<file path="config.mk">
export PLATFORM = asap7
export DESIGN_NAME = locker_param_flat
export DESIGN_NICKNAME = d
export VERILOG_FILES = /design/src/rtl/locker_param_if.sv /design/src/rtl/locker_param.sv /design/src/flat_wrapper.sv
export SDC_FILE = /design/constraint.sdc
export NUM_CORES = 1
export LEC_CHECK = 0
export ABC_AREA = 1
export BUFFER_PORTS_ARGS = -buffer_cell BUFx2_ASAP7_75t_R
export CAP_MARGIN = 15
export CORE_MARGIN = 1.2
export CORE_UTILIZATION = 55
export CORNER = BC
export DETAILED_ROUTE_END_ITERATION = 8
export GPL_TIMING_DRIVEN = 1
export PLACE_DENSITY_LB_ADDON = 0.2
export SYNTH_ARGS = -nofsm -noshare
export SYNTH_HDL_FRONTEND = slang
export SYNTH_SLANG_ARGS = --single-unit
</file>
<file path="constraint.sdc">
# times in ps, capacitances in fF
create_clock -name CLK -period 300 [get_ports CLK]
set_input_delay 30 -clock CLK [delete_from_list [all_inputs] [get_ports CLK]]
set_output_delay 30 -clock CLK [all_outputs]
set_load 1 [all_outputs]
</file>
<file path="src/rtl/locker_param_if.sv">
// Bundles the digit-entry inputs and status outputs of locker_param.
//   master : drives Code, Code_vld, Mode, Clear; observes the status outputs.
//   slave  : the lock itself; receives the entry signals, drives
//            Unlock, Err, alert, Set_done, fail_cnt and digits.
interface locker_param_if #(
    parameter int unsigned DIGIT_W   = 4,
    parameter int unsigned MAX_TRIES = 3
);
    localparam int unsigned FC_W = $clog2(MAX_TRIES + 1);

    logic [DIGIT_W-1:0] Code;
    logic               Code_vld;
    logic               Mode;
    logic               Clear;
    logic               Unlock;
    logic               Err;
    logic               alert;
    logic               Set_done;
    logic [FC_W-1:0]    fail_cnt;
    logic [6:0]         digits;

    modport master (
        output Code, Code_vld, Mode, Clear,
        input  Unlock, Err, alert, Set_done, fail_cnt, digits
    );

    modport slave (
        input  Code, Code_vld, Mode, Clear,
        output Unlock, Err, alert, Set_done, fail_cnt, digits
    );
endinterface

</file>
<file path="src/rtl/locker_param.sv">
// Parametrised serial code lock.
// Digits arrive one per Code_vld strobe. A full sequence of CODE_LEN digits
// is either validated against the writable user code and the fixed admin
// code (Mode=1 on the first digit) or stored as the new user code (Mode=0).
// Ports:
//   CLK  rising-edge clock
//   RST  asynchronous active-low reset
//   bus  locker_param_if.slave:
//          Code/Code_vld/Mode/Clear in; Unlock/Err/alert/Set_done/fail_cnt/
//          digits (7-seg {g..a} of remaining tries) out
module locker_param #(
    parameter int unsigned                 DIGIT_W          = 4,
    parameter int unsigned                 CODE_LEN         = 4,
    parameter int unsigned                 MAX_TRIES        = 3,
    parameter logic [CODE_LEN*DIGIT_W-1:0] USER_INIT        = 16'h0103,
    parameter logic [CODE_LEN*DIGIT_W-1:0] ADMIN_CODE       = 16'h0207,
    parameter int unsigned                 ENTRY_TIMEOUT    = 16,
    parameter bit                          SET_NEEDS_UNLOCK = 1'b1
) (
    input logic           CLK,
    input logic           RST,
    locker_param_if.slave bus
);
    localparam int unsigned CODE_W   = CODE_LEN * DIGIT_W;
    localparam int unsigned IDX_W    = $clog2(CODE_LEN + 1);
    localparam int unsigned FC_W     = $clog2(MAX_TRIES + 1);
    localparam int unsigned TMO_W    = (ENTRY_TIMEOUT > 0) ? $clog2(ENTRY_TIMEOUT + 1) : 1;
    localparam int unsigned TMO_LAST = (ENTRY_TIMEOUT > 0) ? ENTRY_TIMEOUT - 1 : 0;

    localparam logic [IDX_W-1:0] IdxLast  = IDX_W'(CODE_LEN - 1);
    localparam logic [FC_W-1:0]  FailMax  = FC_W'(MAX_TRIES);
    localparam logic [TMO_W-1:0] TmoLast  = TMO_W'(TMO_LAST);

    logic [IDX_W-1:0]  idx_q, idx_d;
    logic [CODE_W-1:0] buf_q, buf_d;
    logic [CODE_W-1:0] user_q, user_d;
    logic [TMO_W-1:0]  tmo_q, tmo_d;
    logic [FC_W-1:0]   fail_q, fail_d;
    logic              mode_q, mode_d;
    logic              auth_q, auth_d;
    logic              unlock_q, unlock_d;
    logic              err_q, err_d;
    logic              alert_q, alert_d;
    logic              set_done_q, set_done_d;

    logic [CODE_W-1:0] shifted;
    logic              seq_mode;
    logic              seq_auth;
    logic              user_hit;
    logic              admin_hit;
    logic [3:0]        remaining;
    logic [6:0]        seg;

    always_ff @(posedge CLK or negedge RST) begin
        if (!RST) begin
            idx_q      <= '0;
            buf_q      <= '0;
            user_q     <= USER_INIT;
            tmo_q      <= '0;
            fail_q     <= '0;
            mode_q     <= 1'b0;
            auth_q     <= 1'b0;
            unlock_q   <= 1'b0;
            err_q      <= 1'b0;
            alert_q    <= 1'b0;
            set_done_q <= 1'b0;
        end else begin
            idx_q      <= idx_d;
            buf_q      <= buf_d;
            user_q     <= user_d;
            tmo_q      <= tmo_d;
            fail_q     <= fail_d;
            mode_q     <= mode_d;
            auth_q     <= auth_d;
            unlock_q   <= unlock_d;
            err_q      <= err_d;
            alert_q    <= alert_d;
            set_done_q <= set_done_d;
        end
    end

    always_comb begin
        idx_d      = idx_q;
        buf_d      = buf_q;
        user_d     = user_q;
        tmo_d      = tmo_q;
        fail_d     = fail_q;
        mode_d     = mode_q;
        auth_d     = auth_q;
        unlock_d   = unlock_q;
        err_d      = err_q;
        alert_d    = alert_q;
        set_done_d = 1'b0;

        // New digit enters at the LSB end so the first digit ends up in the MSBs.
        shifted   = (buf_q << DIGIT_W) | CODE_W'(bus.Code);
        user_hit  = (shifted == user_q);
        admin_hit = (shifted == ADMIN_CODE);
        seq_mode  = mode_q;
        seq_auth  = auth_q;

        if (bus.Clear) begin
            idx_d = '0;
            buf_d = '0;
            tmo_d = '0;
        end else if (bus.Code_vld) begin
            tmo_d = '0;
            if (idx_q == '0) begin
                // Set-mode authorisation is judged on the state before the
                // first digit clears Unlock.
                seq_mode = bus.Mode;
                seq_auth = !alert_q && (unlock_q || !SET_NEEDS_UNLOCK);
                mode_d   = seq_mode;
                auth_d   = seq_auth;
                unlock_d = 1'b0;
                err_d    = 1'b0;
            end
            if (idx_q == IdxLast) begin
                idx_d = '0;
                buf_d = '0;
                if (seq_mode) begin
                    // In alert only the admin code is honoured.
                    if (admin_hit || (user_hit && !alert_q)) begin
                        unlock_d = 1'b1;
                        err_d    = 1'b0;
                        alert_d  = 1'b0;
                        fail_d   = '0;
                    end else begin
                        unlock_d = 1'b0;
                        err_d    = 1'b1;
                        if (!alert_q) begin
                            if (fail_q != FailMax) begin
                                fail_d = fail_q + 1'b1;
                            end
                            alert_d = (fail_d == FailMax);
                        end
                    end
                end else if (seq_auth) begin
                    user_d     = shifted;
                    set_done_d = 1'b1;
                    unlock_d   = 1'b0;
                    err_d      = 1'b0;
                end else begin
                    unlock_d = 1'b0;
                    err_d    = 1'b1;
                end
            end else begin
                idx_d = idx_q + 1'b1;
                buf_d = shifted;
            end
        end else if ((ENTRY_TIMEOUT != 0) && (idx_q != '0)) begin
            if (tmo_q == TmoLast) begin
                idx_d = '0;
                buf_d = '0;
                tmo_d = '0;
            end else begin
                tmo_d = tmo_q + 1'b1;
            end
        end else begin
            tmo_d = '0;
        end
    end

    always_comb begin
        remaining = alert_q ? 4'd0 : (4'(MAX_TRIES) - 4'(fail_q));
        case (remaining)
            4'd0:    seg = 7'h3F;
            4'd1:    seg = 7'h06;
            4'd2:    seg = 7'h5B;
            4'd3:    seg = 7'h4F;
            4'd4:    seg = 7'h66;
            4'd5:    seg = 7'h6D;
            4'd6:    seg = 7'h7D;
            4'd7:    seg = 7'h07;
            4'd8:    seg = 7'h7F;
            4'd9:    seg = 7'h6F;
            default: seg = 7'h00;
        endcase
    end

    assign bus.Unlock   = unlock_q;
    assign bus.Err      = err_q;
    assign bus.alert    = alert_q;
    assign bus.Set_done = set_done_q;
    assign bus.fail_cnt = fail_q;
    assign bus.digits   = seg;
endmodule
</file>
<file path="src/flat_wrapper.sv">
// flat-port wrapper written by rule: the top's interface ports become plain ports
module locker_param_flat 
#(
    parameter int unsigned                 DIGIT_W          = 4,
    parameter int unsigned                 CODE_LEN         = 4,
    parameter int unsigned                 MAX_TRIES        = 3,
    parameter logic [CODE_LEN*DIGIT_W-1:0] USER_INIT        = 16'h0103,
    parameter logic [CODE_LEN*DIGIT_W-1:0] ADMIN_CODE       = 16'h0207,
    parameter int unsigned                 ENTRY_TIMEOUT    = 16,
    parameter bit                          SET_NEEDS_UNLOCK = 1'b1
)
  (CLK, RST, bus_Code, bus_Code_vld, bus_Mode, bus_Clear, bus_Unlock, bus_Err, bus_alert, bus_Set_done, bus_fail_cnt, bus_digits);
  locker_param_if #(.DIGIT_W(DIGIT_W), .MAX_TRIES(MAX_TRIES)) bus_i ();
  input logic CLK;
  input logic RST;
  input wire logic [$bits(bus_i.Code)-1:0] bus_Code;
  input wire logic [$bits(bus_i.Code_vld)-1:0] bus_Code_vld;
  input wire logic [$bits(bus_i.Mode)-1:0] bus_Mode;
  input wire logic [$bits(bus_i.Clear)-1:0] bus_Clear;
  output wire logic [$bits(bus_i.Unlock)-1:0] bus_Unlock;
  output wire logic [$bits(bus_i.Err)-1:0] bus_Err;
  output wire logic [$bits(bus_i.alert)-1:0] bus_alert;
  output wire logic [$bits(bus_i.Set_done)-1:0] bus_Set_done;
  output wire logic [$bits(bus_i.fail_cnt)-1:0] bus_fail_cnt;
  output wire logic [$bits(bus_i.digits)-1:0] bus_digits;
  assign bus_i.Code = bus_Code;
  assign bus_i.Code_vld = bus_Code_vld;
  assign bus_i.Mode = bus_Mode;
  assign bus_i.Clear = bus_Clear;
  assign bus_Unlock = bus_i.Unlock;
  assign bus_Err = bus_i.Err;
  assign bus_alert = bus_i.alert;
  assign bus_Set_done = bus_i.Set_done;
  assign bus_fail_cnt = bus_i.fail_cnt;
  assign bus_digits = bus_i.digits;
  locker_param #(.DIGIT_W(DIGIT_W), .CODE_LEN(CODE_LEN), .MAX_TRIES(MAX_TRIES), .USER_INIT(USER_INIT), .ADMIN_CODE(ADMIN_CODE), .ENTRY_TIMEOUT(ENTRY_TIMEOUT), .SET_NEEDS_UNLOCK(SET_NEEDS_UNLOCK)) u_core (.CLK(CLK), .RST(RST), .bus(bus_i));
endmodule
</file>
; Word-level counts from Yosys, hierarchy flattened
; Memory sizes are Yosys's and may differ from the RTL's.
; Cells that the tools add are included.
[op_classes]
shifts = 0
mul = 0
bitwise_logic = 3
n_reduce_logical = 15
eq_ne = 7
n_lt_le_gt_ge = 0
div = 0
add_sub_neg = 4
mux = 45
[op_table]
columns = operator, n
row1 = two-way mux 12 bit, 5
row2 = two-way mux 1 bit, 21
row3 = two-way mux 5 bit, 4
row4 = two-way mux 2 bit, 9
row5 = equality test 16 x 10 -> 1 bit (second input constant), 1
row6 = equality test 16 bit, 1
row7 = bitwise OR 16 x 4 -> 16 bit, 1
row8 = two-way mux 3 bit, 5
row9 = AND reduction 5 bit, 2
row10 = nonzero test 3 bit, 3
row11 = adder 5 x 1 -> 5 bit (second input constant), 1
row12 = equality test 5 x 4 -> 1 bit (second input constant), 1
row13 = two-way mux 4 bit, 1
row14 = inequality test 2 bit (second input constant), 2
row15 = AND reduction 2 bit, 2
row16 = AND reduction 4 bit, 1
row17 = adder 3 x 1 -> 3 bit (second input constant), 1
row18 = equality test 3 x 2 -> 1 bit (second input constant), 1
row19 = zero test 3 bit, 1
row20 = AND reduction 3 bit, 1
row21 = subtractor 2 x 2 -> 3 bit (first input constant), 1
row22 = adder 2 x 1 -> 2 bit (second input constant), 1
row23 = equality test 2 bit (second input constant), 1
row24 = logical AND 1 bit, 2
row25 = 4 further kinds, 5
[word_totals]
romBits = 112
latchBits = 0
ram_bits = 0
register_bits = 44
elab_cells = 86
input_bits = 9
n_memories = 1
[memory_table]
columns = name, depth, word_bits, rd, rd_ports_with_merged_regs, wr, line
row1 = (name not given), 16, 7, 1, 0, 0, locker_param.sv:166  ; case (remaining)

; Longest topological paths before layout
; Gate-level depths: netlist (run 1).
[logic_depth]
ltp_word = 12
depth_mapped = 9
ltp_nobuf = 8

; Least setup slack after synthesis (run 1)
; OpenSTA, ideal clock, no wires.
[synth_path]
path_type = flip-flop to flip-flop
from = register u_core.alert_q (netlist: u_core.bus.alert)
to = register u_core.user_q[0]
arrival_ps = 168.9
setup_ps = 15.1
n_path_buf = 1
path_stages_with_launch = 10
t_required_ps = 284.9
path_slack_ps = 116.1
cell_sequence = DFFASRHQNx1 INVx4 NOR2x2 NAND2x1 OA21x2 NOR2x2 NAND2x2 BUFx12f NOR2x2 AOI21x1
[synth_between]
elab_chain_cells = 6
[synth_lines]
columns = item, line
row1 = start: declaration, locker_param.sv:43  ; logic alert_q, alert_d;
row2 = start signal: assignment, locker_param.sv:77  ; alert_q <= alert_d;
row3 = zero test 1 bit, locker_param.sv:112  ; seq_auth = !alert_q && (unlock_q || !SET_NEEDS_UNLOCK);
row4 = logical AND 1 bit, locker_param.sv:112
row5 = two-way mux 1 bit, locker_param.sv:108  ; if (idx_q == '0) begin
row6 = two-way mux 1 bit, locker_param.sv:106  ; end else if (bus.Code_vld) begin
row7 = two-way mux 1 bit, locker_param.sv:102  ; if (bus.Clear) begin
row8 = AND reduction 5 bit (no line), -
row9 = end signal: assignment, locker_param.sv:70  ; user_q <= user_d;
row10 = end: declaration, locker_param.sv:36  ; logic [CODE_W-1:0] user_q, user_d;
; Every way passes these cells. The select of a mux whose other input is x is not followed.
; A chain may end at the register's enable or synchronous reset.

; Final worst setup path (run 1)
[layout_path]
from = register u_core.idx_q[0]
to = register u_core.user_q[2]
[layout_between]
elab_chain_cells = 6
elab_cells_between_ends = 10
[layout_lines]
columns = item, line
row1 = start: declaration, locker_param.sv:34  ; logic [IDX_W-1:0] idx_q, idx_d;
row2 = start signal: assignment, locker_param.sv:68  ; idx_q <= idx_d;
row3 = zero test 3 bit, locker_param.sv:108
row4 = two-way mux 1 bit, locker_param.sv:108
row5 = two-way mux 1 bit, locker_param.sv:106
row6 = two-way mux 1 bit, locker_param.sv:102
row7 = inverter 1 bit (no line), -
row8 = AND reduction 5 bit (no line) (*), -
; Every way passes the cells marked *; elsewhere a longest branch is shown, timed or not. The select of a mux whose other input is x is not followed.

==> flow_metrics.tcl, run 1 <==
set metrics [dict create \
    status "complete, no violations" \
    cts_buffer_depth 2 \
    slew_violations 0 \
    critPathRequiredTime_ps 326 \
    grt_use_total_pct 6.87 \
    synth-seq-cells 44 \
    grt_overflow 0 \
    clk_pin_slew_ps 28 \
    die_width_um 10.5 \
    htree_num_levels 2 \
    pin_count 22 \
    clkLatencyLatePin_ps 40 \
    avgSynthCellArea_sq_um 0.153 \
    netlist_instances 237 \
    cts_buffers 5 \
    hold_path_class "in -> reg" \
    crit_path_end_kind "flop" \
    fillers 356 \
    drc 0 \
    vias 2260 \
    cts_resized 0 \
    start_kind "flop" \
    core_sq_um 63.0 \
    cts_tree "done" \
    worstHoldStart "bus_Code[2]" \
    drt_iter0_markers 54 \
    gp_congestion 0.552 \
    r2r-end "u_core.user_q[2]$_DFFE_PN0P_" \
    tightest_slew_ps 144 \
    drive_above_1_share_pct 23.9 \
    reg2reg_slack_ps 41 \
    hold_end "u_core.user_q[2]$_DFFE_PN0P_" \
    yosysUniqueCellTypes 29 \
    area_growth_pct 13.4 \
    grt_pass1_wl_um 986 \
    setup_tns_ps 0 \
    cts_hold_buf 0 \
    fin_crit_sh_pct 86.3 \
    rr_startpoint "u_core.idx_q[0]$_DFFE_PN0P_" \
    dpl_worst_slack_ps 51.3 \
    ys_warn_count 1 \
    grt_max_degree 45 \
    setup_viol 0 \
    start_util_pct 57.5 \
    io_buffer_count 20 \
    syn-cell-area_sq_um 36.2 \
    wl_per_cell_um 1.60 \
    nets 309 \
    synth_seq_area_share_pct 46.1 \
    cts_root_buf "BUFx2" \
    maxCapViolations 0 \
    ant_nets 0 \
    multi_input_area_sq_um 16.9 \
    rows 29 \
    finClkSkew_ps 3.69 \
    dieArea_sq_um 111 \
    peakVddDrop_mv 2.70 \
    drtPass1Iterations 3 \
    crit_fanout 20 \
    rsz0062_at_grt "false" \
    crit_arrival_ps 285 \
    hold_viol 0 \
    maxSlewHeadroom_pct 54.9 \
    hpwl_um 439 \
    die_height_um 10.5 \
    n_antenna_cell 0 \
    worstSetupPathType "reg -> reg" \
    fmax_mhz 3860 \
    setup_ws_ps 41.2 \
    power_density_nw_per_um2 8650 \
    leakage_uw 0.0202 \
    reg2regPathDepth 6 \
    routed_via_density 6.30 \
    hold_depth 3 \
    clkSinkCount 44 \
    seqCellArea_sq_um 16.7 \
    period_needed_ps 259 \
    drt-total-wl_um 573 \
    grt_pass1_vias 2127 \
    cts_setup_buffers 0 \
]
-- worst max-delay path by stage --
stage          depth (start not counted)  slack (ps)                            to                         start
3_5_place_dp                           6          51  u_core.user_q[0]$_DFFE_PN1P_   u_core.idx_q[0]$_DFFE_PN0P_
4_1_cts                                6          46  u_core.user_q[0]$_DFFE_PN1P_   u_core.idx_q[0]$_DFFE_PN0P_
2_1_floorplan                          9         116  u_core.user_q[0]$_DFFE_PN1P_  u_core.bus.alert$_DFFE_PN0P_
6_report                               6          41  u_core.user_q[2]$_DFFE_PN0P_   u_core.idx_q[0]$_DFFE_PN0P_
5_1_grt                                6          31  u_core.user_q[0]$_DFFE_PN1P_   u_core.idx_q[0]$_DFFE_PN0P_
3_3_place_gp                           6          54  u_core.user_q[0]$_DFFE_PN1P_   u_core.idx_q[0]$_DFFE_PN0P_
-- per-layer routing --
| metal | wire length [um] | GRT usage [%] |
|---|---|---|
| M2 | 225 | 16.1 |
| M6 | 0 | 0 |
| M4 | 37 | 1.97 |
| M3 | 293 | 13.4 |
| M7 | 0 | 0 |
| M5 | 16 | 2.01 |
-- through the flow --
| stage | util [%] | hold slack (ps) | cell area (sq um) | total power, uW | std cells |
|---|---|---|---|---|---|
| 2_1_floorplan | - | 4.21 | 38.1 | 234 | 281 |
| 3_3_place_gp | 64.0 | 40.6 | 40.3 | 246 | 350 |
| 3_5_place_dp | 64.0 | 41.0 | 40.3 | 246 | 350 |
| 4_1_cts | 65.1 | 1.44 | 41.0 | 357 | 358 |
| 5_1_grt | 65.2 | 2.10 | 41.1 | 368 | 359 |
| 6_report | 65.2 | 3.99 | 41.1 | 355 | 359 |
-- cells in the mapped netlist, drive strengths merged --
master	n	area (sq um)
AND2	8	0.758
DFFASRHQN	44	16.7
BUF	9	0.991
AO22	1	0.131
AO21	18	1.57
INV	34	1.57
AO32	12	1.40
OA21	4	0.408
OR2	2	0.175
NOR2	22	2.39
TIEHI	1	0.0437
AOI21	8	0.933
NAND3	9	1.44
XNOR2	6	0.962
NAND2	19	1.72
AND3	7	0.744
OAI21	19	2.22
OR4	1	0.102
XOR2	10	1.60
AND4	2	0.204
NOR3	1	0.160
-- state kept, by name, summed over array words and instances, names as in the netlist --
| name | cells |
|---|---|
| u_core.auth_q | 1 |
| u_core.buf_q | 12 |
| u_core.bus.Err | 1 |
| u_core.bus.Set_done | 1 |
| u_core.bus.Unlock | 1 |
| u_core.bus.alert | 1 |
| u_core.bus.fail_cnt | 2 |
| u_core.idx_q | 3 |
| u_core.mode_q | 1 |
| u_core.tmo_q | 5 |
| u_core.user_q | 16 |
-- critical path: stages (launching register included) --
cell	delay [ps]
DFFASRHQNx1	53
INVx1	18
NAND3x1	38
NOR2x2	41
NAND2x2	58
NOR2x2	15
AOI21x1	11
-- where the power goes --
group	switching, uW	internal (uW)
clock	67.4	46.0
sequential	10.3	165
combinational	38.0	28.8
-- cell usage in the layout (no fill, tap or decap), types with 10 or more instances in the layout --
master / n
AO32x1: 12
INVx1: 32
DFFASRHQNx1: 44
XOR2x2: 10
NAND2x1: 18
BUFx2: 28
NOR2x1: 14
AO21x1: 18
OAI21x1: 19
TIEHIx1: 45
-- area by class of cell --
class / count / share of cell area (%)
multi-input cells: 149 / 41.2
flip-flops and latches: 44 / 40.6
tie cells: 45 / 4.79
well taps: 58 / 4.12
inverters: 34 / 3.84
repair buffers: 21 / 3.73
clock buffers: 8 / 1.67
-- cells by family (layout without fill, tap and decap cells) --
kind of cell    count (synthesis)  after routing  share of synthesized area, %
flops                          44             44                          46.1
compound gates                 62             62                          18.4
xor+xnor                       16             16                          7.09
simple gates                   71             71                          21.3
buf+inv                        43             63                          7.09
other cells                     1             45                         0.121
Note: power is estimated with default switching activity, not from simulation.
==> inputs of run 2 (changes only) <==
--- a/config.mk
+++ b/config.mk
@@ -9,11 +9,12 @@
 export BUFFER_PORTS_ARGS = -buffer_cell BUFx2_ASAP7_75t_R
 export CAP_MARGIN = 15
 export CORE_MARGIN = 1.2
-export CORE_UTILIZATION = 55
+export CORE_UTILIZATION = 54
 export CORNER = BC
 export DETAILED_ROUTE_END_ITERATION = 8
 export GPL_TIMING_DRIVEN = 1
 export PLACE_DENSITY_LB_ADDON = 0.2
+export REMOVE_ABC_BUFFERS = 1
 export SYNTH_ARGS = -nofsm -noshare
 export SYNTH_HDL_FRONTEND = slang
 export SYNTH_SLANG_ARGS = --single-unit
==> constraint.sdc (replaced) <==
# times in ps, capacitances in fF
create_clock -name CLK -period 215 [get_ports CLK]
set_input_delay 21.5 -clock CLK [delete_from_list [all_inputs] [get_ports CLK]]
set_output_delay 21.5 -clock CLK [all_outputs]
set_load 1 [all_outputs]
==> flow_metrics.tcl, run 2 (synthesis results as in run 1) <==
set metrics [dict create \
    status "complete, no violations" \
    routed_via_density 6.13 \
    fmax_mhz 4940 \
    p_sw_uw 160 \
    swShare_pct 31.9 \
    die_height_um 10.6 \
    rows 29 \
    start_kind "flop" \
    drtPass1Iterations 4 \
    largest_reg_flops 16 \
    crit_arrival_ps 229 \
    n_antenna_cell 0 \
    grt_max_degree 24 \
    clkPwrFrac_pct 32.0 \
    clk_pin_slew_ps 27 \
    tightest_slew_ps 76.0 \
    cts_setup_buffers 0 \
    postLayoutCoreUtil_pct 67.0 \
    cts_resized 0 \
    rsz0062_at_grt "false" \
    hold-worst-slack_ps 4.67 \
    grt_overflow 0 \
    leakage_uw 0.0219 \
    nets 326 \
    crit_fanout 10 \
    cts_tree "done" \
    ant_nets 0 \
    worstSetupPathType "reg -> reg" \
    hold_path_class "in -> reg" \
    maxSlewHeadroom_pct 76.2 \
    crit_path_end_kind "flop" \
    period_needed_ps 203 \
    clkLatencyLatePin_ps 40 \
    drt-total-wl_um 579 \
    io_buffer_count 20 \
    grt_pass1_vias 2152 \
    setup_viol 0 \
    drc 0 \
    cts_hold_buf 6 \
    peakVddDrop_mv 3.37 \
    start_util_pct 57.1 \
    drt_iter0_markers 66 \
    power_density_nw_per_um2 11800 \
    regMostFlops "u_core.user_q" \
    core_sq_um 63.4 \
    hpwl_um 457 \
    cts_buffers 5 \
    layout_commonest_cell "TIEHIx1" \
    wl_per_cell_um 1.54 \
    htree_num_levels 2 \
    grt_use_total_pct 6.86 \
    hold_depth 3 \
    grt_pass1_wl_um 992 \
    gp_congestion 0.555 \
    internal_power_uw 343 \
    cts_root_buf "BUFx2" \
    clkSinkCount 44 \
    p_comb_share_pct 19.7 \
    hold_viol 0 \
    maxCapViolations 0 \
    area_growth_pct 17.4 \
    dieArea_sq_um 112 \
    critPathRequiredTime_ps 241 \
    drive_above_1_share_pct 27.8 \
    cts_buffer_depth 2 \
    finClkSkew_ps 3.78 \
    die_width_um 10.6 \
    reg2regPathDepth 8 \
    final_cell_mix "TIEHIx1 (45), DFFASRHQNx1 (44), BUFx2 (33)" \
    slew_violations 0 \
    pin_count 22 \
    seqPwrFrac_pct 48.4 \
    vias 2298 \
    fin_crit_sh_pct 94.2 \
    top_regs "u_core.user_q: 16 flops, u_core.buf_q: 12 flops, u_core.tmo_q: 5 flops" \
]
==> run 2: cell count changes in the layout (fill, tap and decap cells not counted) <==
cell    change
BUFx6f      +1
BUFx12      +1
BUFx2       +5
BUFx8       -1
BUFx3      +10
==> run 2: final timing paths <==
| kind | startpoint | to | slack (ps) |
|---|---|---|---|
| min reg2reg | u_core.user_q[2]$_DFFE_PN0P_ | u_core.user_q[2]$_DFFE_PN0P_ | 41 |
| max reg2reg | u_core.idx_q[1]$_DFFE_PN0P_ | u_core.user_q[10]$_DFFE_PN0P_ | 12 |
| min in group asynchronous | RST | u_core.user_q[9]$_DFFE_PN0P_ | 12 |
| max | u_core.idx_q[1]$_DFFE_PN0P_ | u_core.user_q[10]$_DFFE_PN0P_ | 12 |
| max in group asynchronous | RST | u_core.mode_q$_DFFE_PN0P_ | 148 |
| min | bus_Code_vld | u_core.tmo_q[0]$_DFF_PN0_ | 5 |
==> run 2: power by group through the flow <==
stage | Sequential (uW) | Combinational [uW] | Clock (uW)
floorplan | 249 | 76.0 | 0
global placement | 250 | 95.3 | 0
detailed placement | 250 | 95.8 | 0
CTS | 243 | 98.4 | 164
global route | 244 | 104 | 173
finish | 243 | 98.9 | 161
==> run 2: critical path: stages (launching register included) <==
cell         delay, ps
DFFASRHQNx1         53
AND3x2              34
NOR2x2              13
NOR2x2              13
INVx4                7
NOR2x2              10
NAND2x2             21
BUFx3               25
OAI21x1              9
==> run 2: metrics by stage <==
stage / total power [uW] / area, sq um / cells / setup WS [ps] / setup TNS, ps
finish: 503 / 42.5 / 375 / 12.4 / 0
global route: 521 / 42.5 / 375 / 4.65 / 0
CTS: 506 / 42.4 / 374 / 12.9 / 0
detailed placement: 346 / 41.3 / 361 / 17.4 / 0
global placement: 345 / 41.3 / 361 / 20.6 / 0
floorplan: 325 / 37.1 / 272 / -10.8 / -32.5
==> run 2: layer usage <==
metal | track usage, % | routed length (um) | vias up
M1 | - | - | 890
M2 | 15.7 | 225 | 1292
M3 | 13.9 | 294 | 107
M4 | 2.35 | 49 | 9
M5 | 1.50 | 10 | 0
M6 | 0 | 0 | 0
M7 | 0 | 0 | -
==> run 2: layout make-up <==
class	instances	area, sq um
tap	58	1.69
clock buffer	7	0.671
multi-input combinational	149	16.9
timing repair buffer	38	2.99
inverter	34	1.57
fill	379	20.9
tie	45	1.97
sequential	44	16.7
==> inputs of run 3 (changes only) <==
--- a/config.mk
+++ b/config.mk
@@ -9,7 +9,7 @@
 export BUFFER_PORTS_ARGS = -buffer_cell BUFx2_ASAP7_75t_R
 export CAP_MARGIN = 15
 export CORE_MARGIN = 1.2
-export CORE_UTILIZATION = 54
+export CORE_UTILIZATION = 55
 export CORNER = BC
 export DETAILED_ROUTE_END_ITERATION = 8
 export GPL_TIMING_DRIVEN = 1
==> constraint.sdc (replaced) <==
# times in ps, capacitances in fF
create_clock -name CLK -period 240 [get_ports CLK]
set_input_delay 24 -clock CLK [delete_from_list [all_inputs] [get_ports CLK]]
set_output_delay 24 -clock CLK [all_outputs]
set_load 1 [all_outputs]
==> flow_metrics.tcl, run 3 (synthesis results as in run 1) <==
set metrics [dict create \
    cts_buffer_depth 2 \
    start_util_pct 57.5 \
    top_regs "u_core.user_q: 16 flops, u_core.buf_q: 12 flops, u_core.tmo_q: 5 flops" \
    nets 319 \
    maxCapViolations 0 \
    fmax_mhz 4770 \
    routed_via_density 6.21 \
    crit_top_cell "NOR2x2" \
    cts_resized 0 \
    rows 29 \
    clkLatencyLatePin_ps 40 \
    final_cell_mix "TIEHIx1 (45), DFFASRHQNx1 (44), BUFx2 (33)" \
    finClkSkew_ps 3.76 \
    grt_use_total_pct 6.93 \
    htree_num_levels 2 \
    cts_root_buf "BUFx2" \
    vias 2293 \
    grt_overflow 0 \
    maxSlewHeadroom_pct 63.7 \
    ant_nets 0 \
    setup_viol 0 \
    clk_pin_slew_ps 26 \
    worstPathBufferInverterCount 2 \
    drive_above_1_share_pct 26.4 \
    rsz0062_at_grt "false" \
    dieArea_sq_um 111 \
    wl_per_cell_um 1.60 \
    n_antenna_cell 0 \
    critPathRequiredTime_ps 266 \
    leakage_uw 0.0211 \
    cp_slowest_cell "DFFASRHQNx1" \
    drt_iter0_markers 50 \
    tightest_slew_ps 116 \
    crit_path_end_kind "flop" \
    drc 0 \
    hold_path_class "in -> reg" \
    final_cells 369 \
    die_height_um 10.5 \
    cts_buffers 5 \
    crit_family "simple AND/OR/NAND/NOR gates" \
    cts_hold_buf 5 \
    hpwl_um 459 \
    crit_arrival_ps 235 \
    slew_violations 0 \
    core_sq_um 63.0 \
    crit_fanout 12 \
    grt_pass1_wl_um 1010 \
    cts_tree "done" \
    cts_setup_buffers 0 \
    clkSinkCount 44 \
    setup_tns_ps 0 \
    finalPower_uw 447 \
    hold_viol 0 \
    worstSetupPathType "reg -> reg" \
    power_density_nw_per_um2 10700 \
    period_needed_ps 209 \
    area_growth_pct 15.7 \
    drt-total-wl_um 592 \
    cp_cell_sequence "AND3x2 -> NOR2x2 -> NOR2x2 -> INVx4 -> NOR2x2 -> NAND2x2 -> BUFx6f -> OAI21x1" \
    grt_max_degree 35 \
    pin_count 22 \
    regMostFlops "u_core.user_q" \
    start_kind "flop" \
    largest_reg_flops 16 \
    die_width_um 10.5 \
    drtPass1Iterations 3 \
    cpPeakStageDelay_ps 58 \
    fin_crit_sh_pct 87.3 \
    gp_congestion 0.555 \
    io_buffer_count 20 \
    peakVddDrop_mv 2.40 \
    layout_commonest_cell "TIEHIx1" \
    status "complete, no violations" \
    dp_cells 355 \
    grt_pass1_vias 2184 \
]
run 3: power breakdown:
part,internal [uW],switching (uW),leakage [uW]
Combinational,38.1,48.3,0.0157
Sequential,206,12.8,0.00496
Clock,57.5,84.2,0.000457
run 3: area by class of cell:
class / instances / area (sq um)
tie cells: 45 / 1.97
multi-input cells: 149 / 16.9
fillers: 348 / 21.1
inverters: 34 / 1.57
repair buffers: 31 / 2.39
clock buffers: 8 / 0.685
well taps: 58 / 1.69
flip-flops and latches: 44 / 16.7
run 3: stage by stage:
| stage | worst slack, ps | util, % | hold slack (ps) | instance area [sq um] |
|---|---|---|---|---|
| floorplan | 14.2 | - | -1.79 | 37.1 |
| global placement | 39.4 | 64.8 | 40.6 | 40.8 |
| detailed placement | 35.4 | 64.8 | 41.0 | 40.8 |
| CTS | 30.8 | 66.4 | 0.668 | 41.8 |
| global route | 22.9 | 66.5 | 5.93 | 41.9 |
| finish | 30.5 | 66.5 | 6.75 | 41.9 |
run 3: worst register-to-register path, stage delays in order (launching register included):
cell and delay [ps]:
DFFASRHQNx1 58, AND3x2 34, NOR2x2 13, NOR2x2 14, INVx4 8, NOR2x2 10, NAND2x2 21, BUFx6f 26
OAI21x1 13
run 3: worst paths after layout:
kind | from | to | slack [ps] | cells past startpoint
worst min register to register | u_core.buf_q[6]$_DFFE_PN0P_ | u_core.user_q[10]$_DFFE_PN0P_ | 41 | 1
max in group asynchronous | RST | u_core.buf_q[4]$_DFFE_PN0P_ | 164 | 3
worst min-delay path | bus_Code_vld | u_core.tmo_q[0]$_DFF_PN0_ | 7 | 3
min in group asynchronous | RST | u_core.tmo_q[1]$_DFF_PN0_ | 10 | 2
worst max-delay path | u_core.idx_q[2]$_DFFE_PN0P_ | u_core.user_q[7]$_DFFE_PN0P_ | 31 | 8
worst max register to register | u_core.idx_q[2]$_DFFE_PN0P_ | u_core.user_q[7]$_DFFE_PN0P_ | 31 | 8
run 3: per-layer routing:
layer | part of all wire [%] | wire (um) | global-route usage [%] | up-vias
M1 | - | - | - | 877
M2 | 41 | 242 | 16.8 | 1294
M3 | 48 | 287 | 13.5 | 109
M4 | 8.3 | 49 | 1.86 | 13
M5 | 2.0 | 12 | 1.67 | 0
M6 | 0 | 0 | 0 | 0
M7 | 0 | 0 | 0 | -
